<file path="src/rtl/mul_div_pkg.sv">
// Shared definitions for the RISC-V M-extension multiply/divide unit:
// funct3 op encodings, FSM state type and small decode helpers.
package mul_div_pkg;

   // funct3 encodings of the M-extension operations
   localparam logic [2:0] OP_MUL    = 3'b000;
   localparam logic [2:0] OP_MULH   = 3'b001;
   localparam logic [2:0] OP_MULHSU = 3'b010;
   localparam logic [2:0] OP_MULHU  = 3'b011;
   localparam logic [2:0] OP_DIV    = 3'b100;
   localparam logic [2:0] OP_DIVU   = 3'b101;
   localparam logic [2:0] OP_REM    = 3'b110;
   localparam logic [2:0] OP_REMU   = 3'b111;

   // Control FSM states
   typedef enum logic [2:0] {
      ST_IDLE     = 3'd0,
      ST_PREP     = 3'd1,
      ST_MUL_WAIT = 3'd2,
      ST_DIV_ITER = 3'd3,
      ST_FIX      = 3'd4,
      ST_DONE     = 3'd5
   } state_t;

   // All divide/remainder ops have funct3[2] set
   function automatic logic is_div_op(input logic [2:0] op);
      return op[2];
   endfunction

endpackage

</file>
<file path="src/rtl/mul_div_unit_div_iter.sv">
// Unsigned restoring radix-2 divider: one quotient bit per cycle, MSB first,
// DATA_WIDTH iterations after a load. done is high in the cycle whose clock
// edge performs the final iteration, so quotient/remainder are valid from the
// following cycle on.
module div_iter_radix2 #(
   parameter int DATA_WIDTH = 32
) (
   input  logic                  clk,
   input  logic                  reset_n,
   input  logic                  load,
   input  logic [DATA_WIDTH-1:0] numerator,
   input  logic [DATA_WIDTH-1:0] denominator,
   output logic [DATA_WIDTH-1:0] quotient,
   output logic [DATA_WIDTH-1:0] remainder,
   output logic                  done
);

   localparam int W  = DATA_WIDTH;
   localparam int CW = $clog2(DATA_WIDTH + 1);

   logic [W-1:0]  rem_q, quo_q, den_q;
   logic [CW-1:0] cnt_q;
   logic [W:0]    rem_shift;
   logic [W:0]    trial;

   // Shift in the next numerator bit and trial-subtract the divisor; trial[W]
   // acts as the borrow because the shifted remainder is below 2*divisor.
   always_comb begin
      rem_shift = {rem_q, quo_q[W-1]};
      trial     = rem_shift - {1'b0, den_q};
   end

   // Iteration registers: load operands, then restore or keep each cycle
   always_ff @(posedge clk or negedge reset_n) begin
      if (!reset_n) begin
         rem_q <= '0;
         quo_q <= '0;
         den_q <= '0;
         cnt_q <= '0;
      end else if (load) begin
         rem_q <= '0;
         quo_q <= numerator;
         den_q <= denominator;
         cnt_q <= CW'(W);
      end else if (cnt_q != '0) begin
         if (!trial[W]) begin
            rem_q <= trial[W-1:0];
            quo_q <= {quo_q[W-2:0], 1'b1};
         end else begin
            rem_q <= rem_shift[W-1:0];
            quo_q <= {quo_q[W-2:0], 1'b0};
         end
         cnt_q <= cnt_q - 1'b1;
      end
   end

   assign quotient  = quo_q;
   assign remainder = rem_q;
   assign done      = (cnt_q == CW'(1));

endmodule

</file>
<file path="src/rtl/mul_div_unit.sv">
// RISC-V M-extension execute unit (MUL/MULH/MULHSU/MULHU/DIV/DIVU/REM/REMU).
// Handshake: start_in is taken on a rising edge only while ready_out=1
// (IDLE or DONE); done_out is a one-cycle pulse and result_out/flags are
// valid with it, result_out holding until the next done_out.
// Optional macro MUL_DIV_UNIT_DIV_CACHE_EN: remember the last full divide
// so an identical divide/remainder pair skips the iteration phase.
module mul_div_unit
   import mul_div_pkg::*;
#(
   parameter int DATA_WIDTH = 32,
   parameter int MUL_STAGES = 2
) (
   input  logic                  clk,
   input  logic                  reset_n,
   input  logic                  start_in,
   input  logic [2:0]            op_in,
   input  logic [DATA_WIDTH-1:0] x_in,
   input  logic [DATA_WIDTH-1:0] y_in,
   output logic                  ready_out,
   output logic                  done_out,
   output logic [DATA_WIDTH-1:0] result_out,
   output logic                  div_by_zero_out,
   output logic                  ov_out
);

   localparam int             W        = DATA_WIDTH;
   localparam logic [1:0]     MUL_LAST = 2'(MUL_STAGES - 1);
   localparam logic [W-1:0]   MOST_NEG = {1'b1, {(W-1){1'b0}}};

   state_t         state_q, state_d;
   logic [2:0]     op_q;
   logic [W-1:0]   x_q, y_q;
   logic [W-1:0]   mag_x_q, mag_y_q;
   logic           neg_q;
   logic [1:0]     mul_cnt_q;
   logic           accept;

   logic           x_signed, y_signed, xs, ys;
   logic [W-1:0]   x_mag, y_mag;
   logic           div_op, is_dbz, is_ovf, sel_quo, neg_d;
   logic [W-1:0]   short_res;

   logic [2*W-1:0] prod_pipe [MUL_STAGES];
   logic [2*W-1:0] prod_fix;
   logic [W-1:0]   div_quo, div_rem, quo_mag, rem_mag, div_mag, div_fix;
   logic [W-1:0]   fix_res;
   logic           div_load, div_done;
   logic           cache_hit;

   assign ready_out = (state_q == ST_IDLE) || (state_q == ST_DONE);
   assign done_out  = (state_q == ST_DONE);
   assign accept    = start_in && ready_out;

   // Operand decode: signedness, magnitudes, result sign and shortcut cases
   always_comb begin
      x_signed  = (op_q == OP_MULH) || (op_q == OP_MULHSU) ||
                  (op_q == OP_DIV)  || (op_q == OP_REM);
      y_signed  = (op_q == OP_MULH) || (op_q == OP_DIV) || (op_q == OP_REM);
      xs        = x_signed && x_q[W-1];
      ys        = y_signed && y_q[W-1];
      x_mag     = xs ? -x_q : x_q;
      y_mag     = ys ? -y_q : y_q;
      div_op    = is_div_op(op_q);
      sel_quo   = (op_q == OP_DIV) || (op_q == OP_DIVU);
      is_dbz    = div_op && (y_q == '0);
      is_ovf    = ((op_q == OP_DIV) || (op_q == OP_REM)) &&
                  (x_q == MOST_NEG) && (y_q == '1);
      // remainder takes the dividend's sign, everything else xs^ys
      neg_d     = (div_op && !sel_quo) ? xs : (xs ^ ys);
      short_res = '0;
      if (is_dbz)
         short_res = sel_quo ? '1 : x_q;
      else if (is_ovf)
         short_res = sel_quo ? x_q : '0;
   end

   // Multiplier: unsigned magnitude product through MUL_STAGES registers
   always_ff @(posedge clk or negedge reset_n) begin
      if (!reset_n) begin
         for (int i = 0; i < MUL_STAGES; i++) prod_pipe[i] <= '0;
      end else begin
         prod_pipe[0] <= {{W{1'b0}}, mag_x_q} * {{W{1'b0}}, mag_y_q};
         for (int i = 1; i < MUL_STAGES; i++) prod_pipe[i] <= prod_pipe[i-1];
      end
   end

   assign div_load = (state_q == ST_PREP) && (state_d == ST_DIV_ITER);

   div_iter_radix2 #(
      .DATA_WIDTH (W)
   ) u_div (
      .clk         (clk),
      .reset_n     (reset_n),
      .load        (div_load),
      .numerator   (x_mag),
      .denominator (y_mag),
      .quotient    (div_quo),
      .remainder   (div_rem),
      .done        (div_done)
   );

`ifdef MUL_DIV_UNIT_DIV_CACHE_EN
   logic         cache_valid_q, cache_signed_q, hit_q, div_signed;
   logic [W-1:0] cache_x_q, cache_y_q, cache_quo_q, cache_rem_q;

   assign div_signed = (op_q == OP_DIV) || (op_q == OP_REM);
   assign cache_hit  = cache_valid_q && (cache_x_q == x_q) && (cache_y_q == y_q) &&
                       (cache_signed_q == div_signed);
   assign quo_mag    = hit_q ? cache_quo_q : div_quo;
   assign rem_mag    = hit_q ? cache_rem_q : div_rem;

   // Cache: capture operands and magnitudes of each completed full divide
   always_ff @(posedge clk or negedge reset_n) begin
      if (!reset_n) begin
         cache_valid_q  <= 1'b0;
         cache_signed_q <= 1'b0;
         cache_x_q      <= '0;
         cache_y_q      <= '0;
         cache_quo_q    <= '0;
         cache_rem_q    <= '0;
         hit_q          <= 1'b0;
      end else begin
         if (state_q == ST_PREP) hit_q <= cache_hit;
         if ((state_q == ST_FIX) && div_op && !hit_q) begin
            cache_valid_q  <= 1'b1;
            cache_signed_q <= div_signed;
            cache_x_q      <= x_q;
            cache_y_q      <= y_q;
            cache_quo_q    <= div_quo;
            cache_rem_q    <= div_rem;
         end
      end
   end
`else
   assign cache_hit = 1'b0;
   assign quo_mag   = div_quo;
   assign rem_mag   = div_rem;
`endif

   // Final sign fix-up and half/quotient/remainder selection
   always_comb begin
      prod_fix = neg_q ? -prod_pipe[MUL_STAGES-1] : prod_pipe[MUL_STAGES-1];
      div_mag  = sel_quo ? quo_mag : rem_mag;
      div_fix  = neg_q ? -div_mag : div_mag;
      if (div_op)
         fix_res = div_fix;
      else if (op_q == OP_MUL)
         fix_res = prod_fix[W-1:0];
      else
         fix_res = prod_fix[2*W-1:W];
   end

   // FSM state register
   always_ff @(posedge clk or negedge reset_n) begin
      if (!reset_n) state_q <= ST_IDLE;
      else          state_q <= state_d;
   end

   // FSM next-state logic
   always_comb begin
      state_d = state_q;
      case (state_q)
         ST_IDLE:     if (start_in) state_d = ST_PREP;
         ST_PREP: begin
            if (is_dbz || is_ovf) state_d = ST_DONE;
            else if (div_op)      state_d = cache_hit ? ST_FIX : ST_DIV_ITER;
            else                  state_d = ST_MUL_WAIT;
         end
         ST_MUL_WAIT: if (mul_cnt_q == MUL_LAST) state_d = ST_FIX;
         ST_DIV_ITER: if (div_done) state_d = ST_FIX;
         ST_FIX:      state_d = ST_DONE;
         ST_DONE:     state_d = start_in ? ST_PREP : ST_IDLE;
         default:     state_d = ST_IDLE;
      endcase
   end

   // Multiplier wait counter, cleared outside MUL_WAIT
   always_ff @(posedge clk or negedge reset_n) begin
      if (!reset_n)                    mul_cnt_q <= '0;
      else if (state_q != ST_MUL_WAIT) mul_cnt_q <= '0;
      else                             mul_cnt_q <= mul_cnt_q + 1'b1;
   end

   // Operand latch, magnitudes/sign capture and result/flag registers
   always_ff @(posedge clk or negedge reset_n) begin
      if (!reset_n) begin
         op_q            <= '0;
         x_q             <= '0;
         y_q             <= '0;
         mag_x_q         <= '0;
         mag_y_q         <= '0;
         neg_q           <= 1'b0;
         result_out      <= '0;
         div_by_zero_out <= 1'b0;
         ov_out          <= 1'b0;
      end else begin
         if (accept) begin
            op_q <= op_in;
            x_q  <= x_in;
            y_q  <= y_in;
         end
         if (state_q == ST_PREP) begin
            mag_x_q <= x_mag;
            mag_y_q <= y_mag;
            neg_q   <= neg_d;
            if (is_dbz || is_ovf) begin
               result_out      <= short_res;
               div_by_zero_out <= is_dbz;
               ov_out          <= is_ovf;
            end
         end
         if (state_q == ST_FIX) begin
            result_out      <= fix_res;
            div_by_zero_out <= 1'b0;
            ov_out          <= 1'b0;
         end
      end
   end

endmodule

</file>
<file path="config.mk">
export PLATFORM = asap7
export DESIGN_NAME = mul_div_unit
export DESIGN_NICKNAME = d
export VERILOG_FILES = /design/src/rtl/mul_div_pkg.sv /design/src/rtl/mul_div_unit_div_iter.sv /design/src/rtl/mul_div_unit.sv
export SDC_FILE = /design/constraint.sdc
export NUM_CORES = 2
export LEC_CHECK = 0
export BUFFER_PORTS_ARGS = -buffer_cell BUFx4_ASAP7_75t_R
export CAP_MARGIN = 10
export CORE_MARGIN = 2
export CORE_UTILIZATION = 30
export CORNER = WC
export DETAILED_ROUTE_END_ITERATION = 10
export MAX_ROUTING_LAYER = M5
export SLEW_MARGIN = 30
export SYNTH_ARGS = -nofsm -noshare
export SYNTH_HDL_FRONTEND = slang
export SYNTH_HIERARCHICAL = 1
export SYNTH_MINIMUM_KEEP_SIZE = 0
export SYNTH_SLANG_ARGS = --single-unit
</file>
<file path="constraint.sdc">
# times in ps, capacitances in fF
create_clock -name clk -period 1516 [get_ports clk]
set_input_delay 151.6 -clock clk [delete_from_list [all_inputs] [get_ports clk]]
set_output_delay 151.6 -clock clk [all_outputs]
set_load 1 [all_outputs]
</file>
# After elaboration in Yosys (flattened, before gate mapping)
# Index checks and enable logic that the tools add are counted.
# Widths: inputs -> output; s select.
# word_totals
register_bits,401
output_inout_bits,36
elab_cells,105
input_bits,70
# classes
add_sub_neg,7
eq_ne,16
n_mux,37
n_mul,1
n_bitwise,1
reduce_logical,26
# ops
operator,n
$mux 32,18
$neg 32->32,3
$eq 32x32->1 const B,2
$mul 32x32->64,1
$mux 64,1
$neg 64->64,1
$sub 33x32->33,1
$logic_not 32->1,1
$pmux 3 s6,1
$eq 3x3->1 const B,5
$eq 3x2->1 const B,4
$mux 3,4
$mux 6,2
$mux 1,10
$logic_or 1x1->1,9
$logic_and 1x1->1,8
$eq 3x1->1 const B,2
$eq 6x1->1 const B,1
$logic_not 3->1,2
$reduce_bool 2->1,3
$reduce_bool 6->1,1
$sub 6x1->6 const B,1
$ne 3x2->1 const B,1
$add 2x1->2 const B,1
other kinds (5),5

# Longest topological paths before layout
# logic_depth
depth_word,10
mapped_depth,33
mapped_depth_nobuf,28

# Hierarchy
# The synthesis kept the hierarchy.
# modules_own_cells
module,area_per_inst_um2,seq_area_each_um2,n_inst,cells_each
mul_div_unit,718.779,113.345,1,6390
div_iter_radix2,108.781,38.666,1,809

# Worst setup path before layout
# OpenSTA, ideal clock, no wires.
# synth_path
path_kind,register -> register
start,register mag_x_q[30]
end,register prod_pipe[125] in the netlist's numbering
stages_incl_launch_ff,30
slack_ps,-82.4
arrival_time_ps,1562.3
period_less_slack_ps,1598.4
cell_sequence,DFFASRHQNx1 -> BUFx2 -> BUFx2 -> BUFx2 -> BUFx2 -> NOR2x1 -> FAx1 -> INVx1 -> FAx1 -> INVx1 -> FAx1 -> INVx1 -> FAx1 -> INVx1 -> FAx1 -> INVx1 -> FAx1 -> INVx1 -> FAx1 -> INVx1 -> FAx1 -> XOR2x2 -> AND2x2 -> AND3x1 -> AND3x1 -> AO21x1 -> AO21x1 -> AO21x1 -> OR3x1 -> AND4x1
# synth_via
elab_chain_cells,1
# synth_rtl
element,line_no,source
start: declaration,mul_div_unit.sv:33,"logic [W-1:0] mag_x_q, mag_y_q;"
start signal: assignment,mul_div_unit.sv:203,mag_x_q <= x_mag;
$mul 32x32->64,mul_div_unit.sv:82,"prod_pipe[0] <= {{W{1'b0}}, mag_x_q} * {{W{1'b0}}, mag_y_q};"
end: declaration,mul_div_unit.sv:43,logic [2*W-1:0] prod_pipe [MUL_STAGES];
# No other way between the ends.
# A chain may end at the register's enable or synchronous reset.

# Final worst setup path
# layout_path
start,register mag_y_q[8]
end,register prod_pipe[123] in the netlist's numbering
# layout_via
elab_chain_cells,1
# layout_rtl
element,line_no,source
start: declaration,mul_div_unit.sv:33,
start signal: assignment,mul_div_unit.sv:204,mag_y_q <= y_mag;
$mul 32x32->64,mul_div_unit.sv:82,
# No other way between the ends.

==> out/metrics.cfg <==
[status]
outcome = finished clean

[floorplanning]
start_util_pct = 30.3
dieHeight_um = 56.5
coreArea_um2 = 2730
die-width_um = 56.5
die_area_um2 = 3190
num_rows = 193
ioPinCount = 106

[layout]
fillers = 12800
layout_commonest_cell = INVx1
area_delta_synth_final_pct = 12.5
final_cell_mix = 1,780 x INVx1, 1,173 x NOR2x1, 880 x FAx1
drive_above_1_share_pct = 27.6
nNetsFinal = 8978
n_antenna_cell = 0
stdcell_area_um2 = 931

[synthesis]
async_flop_share_pct = 100
netlist_area_um2 = 828
syn_inst = 7199
ys.flop_type = DFFASRHQNx1
ys_seq_area_share_pct = 18.4
yosys_warnings = 33
ys_seq_elements = 401
yosysUniqueCellTypes = 49
synth_area_per_cell_um2 = 0.115

[critical_path]
rr_worst_depth = 31
critPathArrivalTime_ps = 1603
rr_startpoint = mag_y_q[8]$_DFFE_PN0P_
slowest_delay_ps = 111
ff2ff_setup_slack_ps = 0.9
timing_worst_setup_path_type = flop to flop
cp-start-kind = flop
crit_slowest_cell = FAx1
cp_max_fo = 6
r2r-end = prod_pipe[123]$_DFF_PN0_
timing.critical_path.to = prod_pipe[123]$_DFF_PN0_
startpoint = mag_y_q[8]$_DFFE_PN0P_
endpoint_kind = flop
required_ps = 1604

[global_route]
grt_use_total_pct = 10.2
use_m4_pct = 1.51
use_m2_pct = 18.4
grt_max_degree = 84
top_usage_layer = M2
grt_overflow = 0
grtUsagem3_pct = 16.8
grt_pass1_vias = 55500
grt_pass1_wl_um = 32100

[sta]
worst-slew-pin-transition_ps = 217
skew_ps = 14.4
rsz0062_at_grt = true
max-slew-margin-rel_pct = 32.2
fin_crit_sh_pct = 99.9
drv_slew = 0
timing_hold_violations_final = 0
fmax_mhz = 660
finalCriticalPeriod_ps = 1515
setup_viol = 0

[drt]
wl_um = 21300
wl_m2_um = 7540
ant_nets = 0
routed-via-count = 59600
drc_errors = 0
drt_first_pass_iters = 4
drt_iter0_drc = 1507
viasPerCell = 6.91
wl_m3_um = 11000
wl_per_cell_um = 2.47
dr_wl_m4_um = 2250

[clock_tree]
cts_tree = built
clkLatencyLatePin_ps = 123
cts_buffers = 26
path_clk_slew_ps = 22
clock-sinks = 401
cts_root_buffer = BUFx16f
cts-htree-levels = 1
clockBufferDepth = 3

[placement]
port_buffers = 105
hpwl_um = 17900
dpl_cell_area_um2 = 890
place.gp.congestion = 0.671

[worst_hold_path]
hold_class = input pin to async pin

[flow_run]
maxCapViolCount = 0

synthesized netlist by cell type (all sizes together) (96+ instances only):
cell,instances,area (um2)
OA211,96,11.2
FA,880,180
AND2,215,18.9
AND3,152,13.3
AO21,431,37.7
XOR2,206,33.0
DFFASRHQN,401,152
NOR2,1195,105
OR3,111,9.71
OA21,139,14.2
BUF,412,30.6
NAND2,176,15.4
OR2,215,18.9
XNOR2,315,50.6
INV,1806,79.2
state kept, by name (all words and copies together) (netlist names):
signal / count
div_by_zero_out: 1
mag_x_q: 32
mag_y_q: 32
mul_cnt_q: 2
neg_q: 1
op_q: 3
ov_out: 1
prod_pipe: 128
result_out: 32
state_q: 3
u_div/cnt_q: 6
u_div/den_q: 32
u_div/quotient: 32
u_div/remainder: 32
x_q: 32
y_q: 32
metrics by stage:
stage	instances	hold WS [ps]	setup slack, ps	setup TNS [ps]	utilization, %
after floorplan	7598	67.2	0.203	0	-
after CTS	8467	30.0	0.212	0	33.3
after detailed placement	8364	67.6	-59.4	-994	32.6
after global routing	8629	35.1	-56.8	-969	34.1
final	8629	34.1	0.859	0	34.1
after global placement	8342	68.0	-56.8	-855	32.5
worst min-delay path by stage:
stage                               to  slack [ps]  depth (start not counted)
2_1_floorplan   prod_pipe[0]$_DFF_PN0_          67                          1
3_3_place_gp    prod_pipe[0]$_DFF_PN0_          68                          1
3_5_place_dp   prod_pipe[18]$_DFF_PN0_          68                          1
4_1_cts            x_q[25]$_DFFE_PN0P_          30                          1
5_1_grt            x_q[25]$_DFFE_PN0P_          35                          1
6_report           x_q[25]$_DFFE_PN0P_          34                          1
repair_timing:
item / CTS / global route
hold buffers: 0 / 0
setup endpoints to repair: 30 / 34
gates resized for setup: 15 / 145
pin swaps: 111 / 249
setup buffers: 54 / 152
cloned: 1 / 3
critical path: cells and delay by family (launching register included):
kind                     cells  cell delay [ps]
AO/OA/AOI/OAI                5              180
XOR/XNOR                     2              119
adder cells (fa/ha/maj)      8              580
buffers and inverters       12              349
flip-flops                   1              100
AND/OR/NAND/NOR              4              142
layout make-up:
class                           count  area, um2  share of cell area [%]
Multi-Input combinational cell   4578        568                    61.0
Sequential cell                   401        152                    16.3
Inverter                         1806       79.4                    8.52
Tap cell                          581       16.9                    1.82
Clock inverter                     16       3.21                   0.344
Timing Repair Buffer              814       82.1                    8.82
Clock buffer                       32       12.2                    1.31
Tie cell                          401       17.5                    1.88
logic make-up after synthesis:
group | share of synthesized area [%]
other | 0.0106
AO/OA/AOI/OAI | 11.4
AND/OR/NAND/NOR | 23.7
XOR/XNOR | 10.1
flip-flops | 18.4
buffers and inverters | 13.3
adder cells (fa/ha/maj) | 23.2
layer usage:
layer,share of wire (%),vias to the layer above
M1,-,20700
M6,0,0
M5,2.1,0
M2,35,35200
M4,11,228
M3,52,3457
M7,0,-
Power is left out: the tool's default activity adds up to more than one toggle a clock period on the data nets, which glitch-free logic cannot reach.
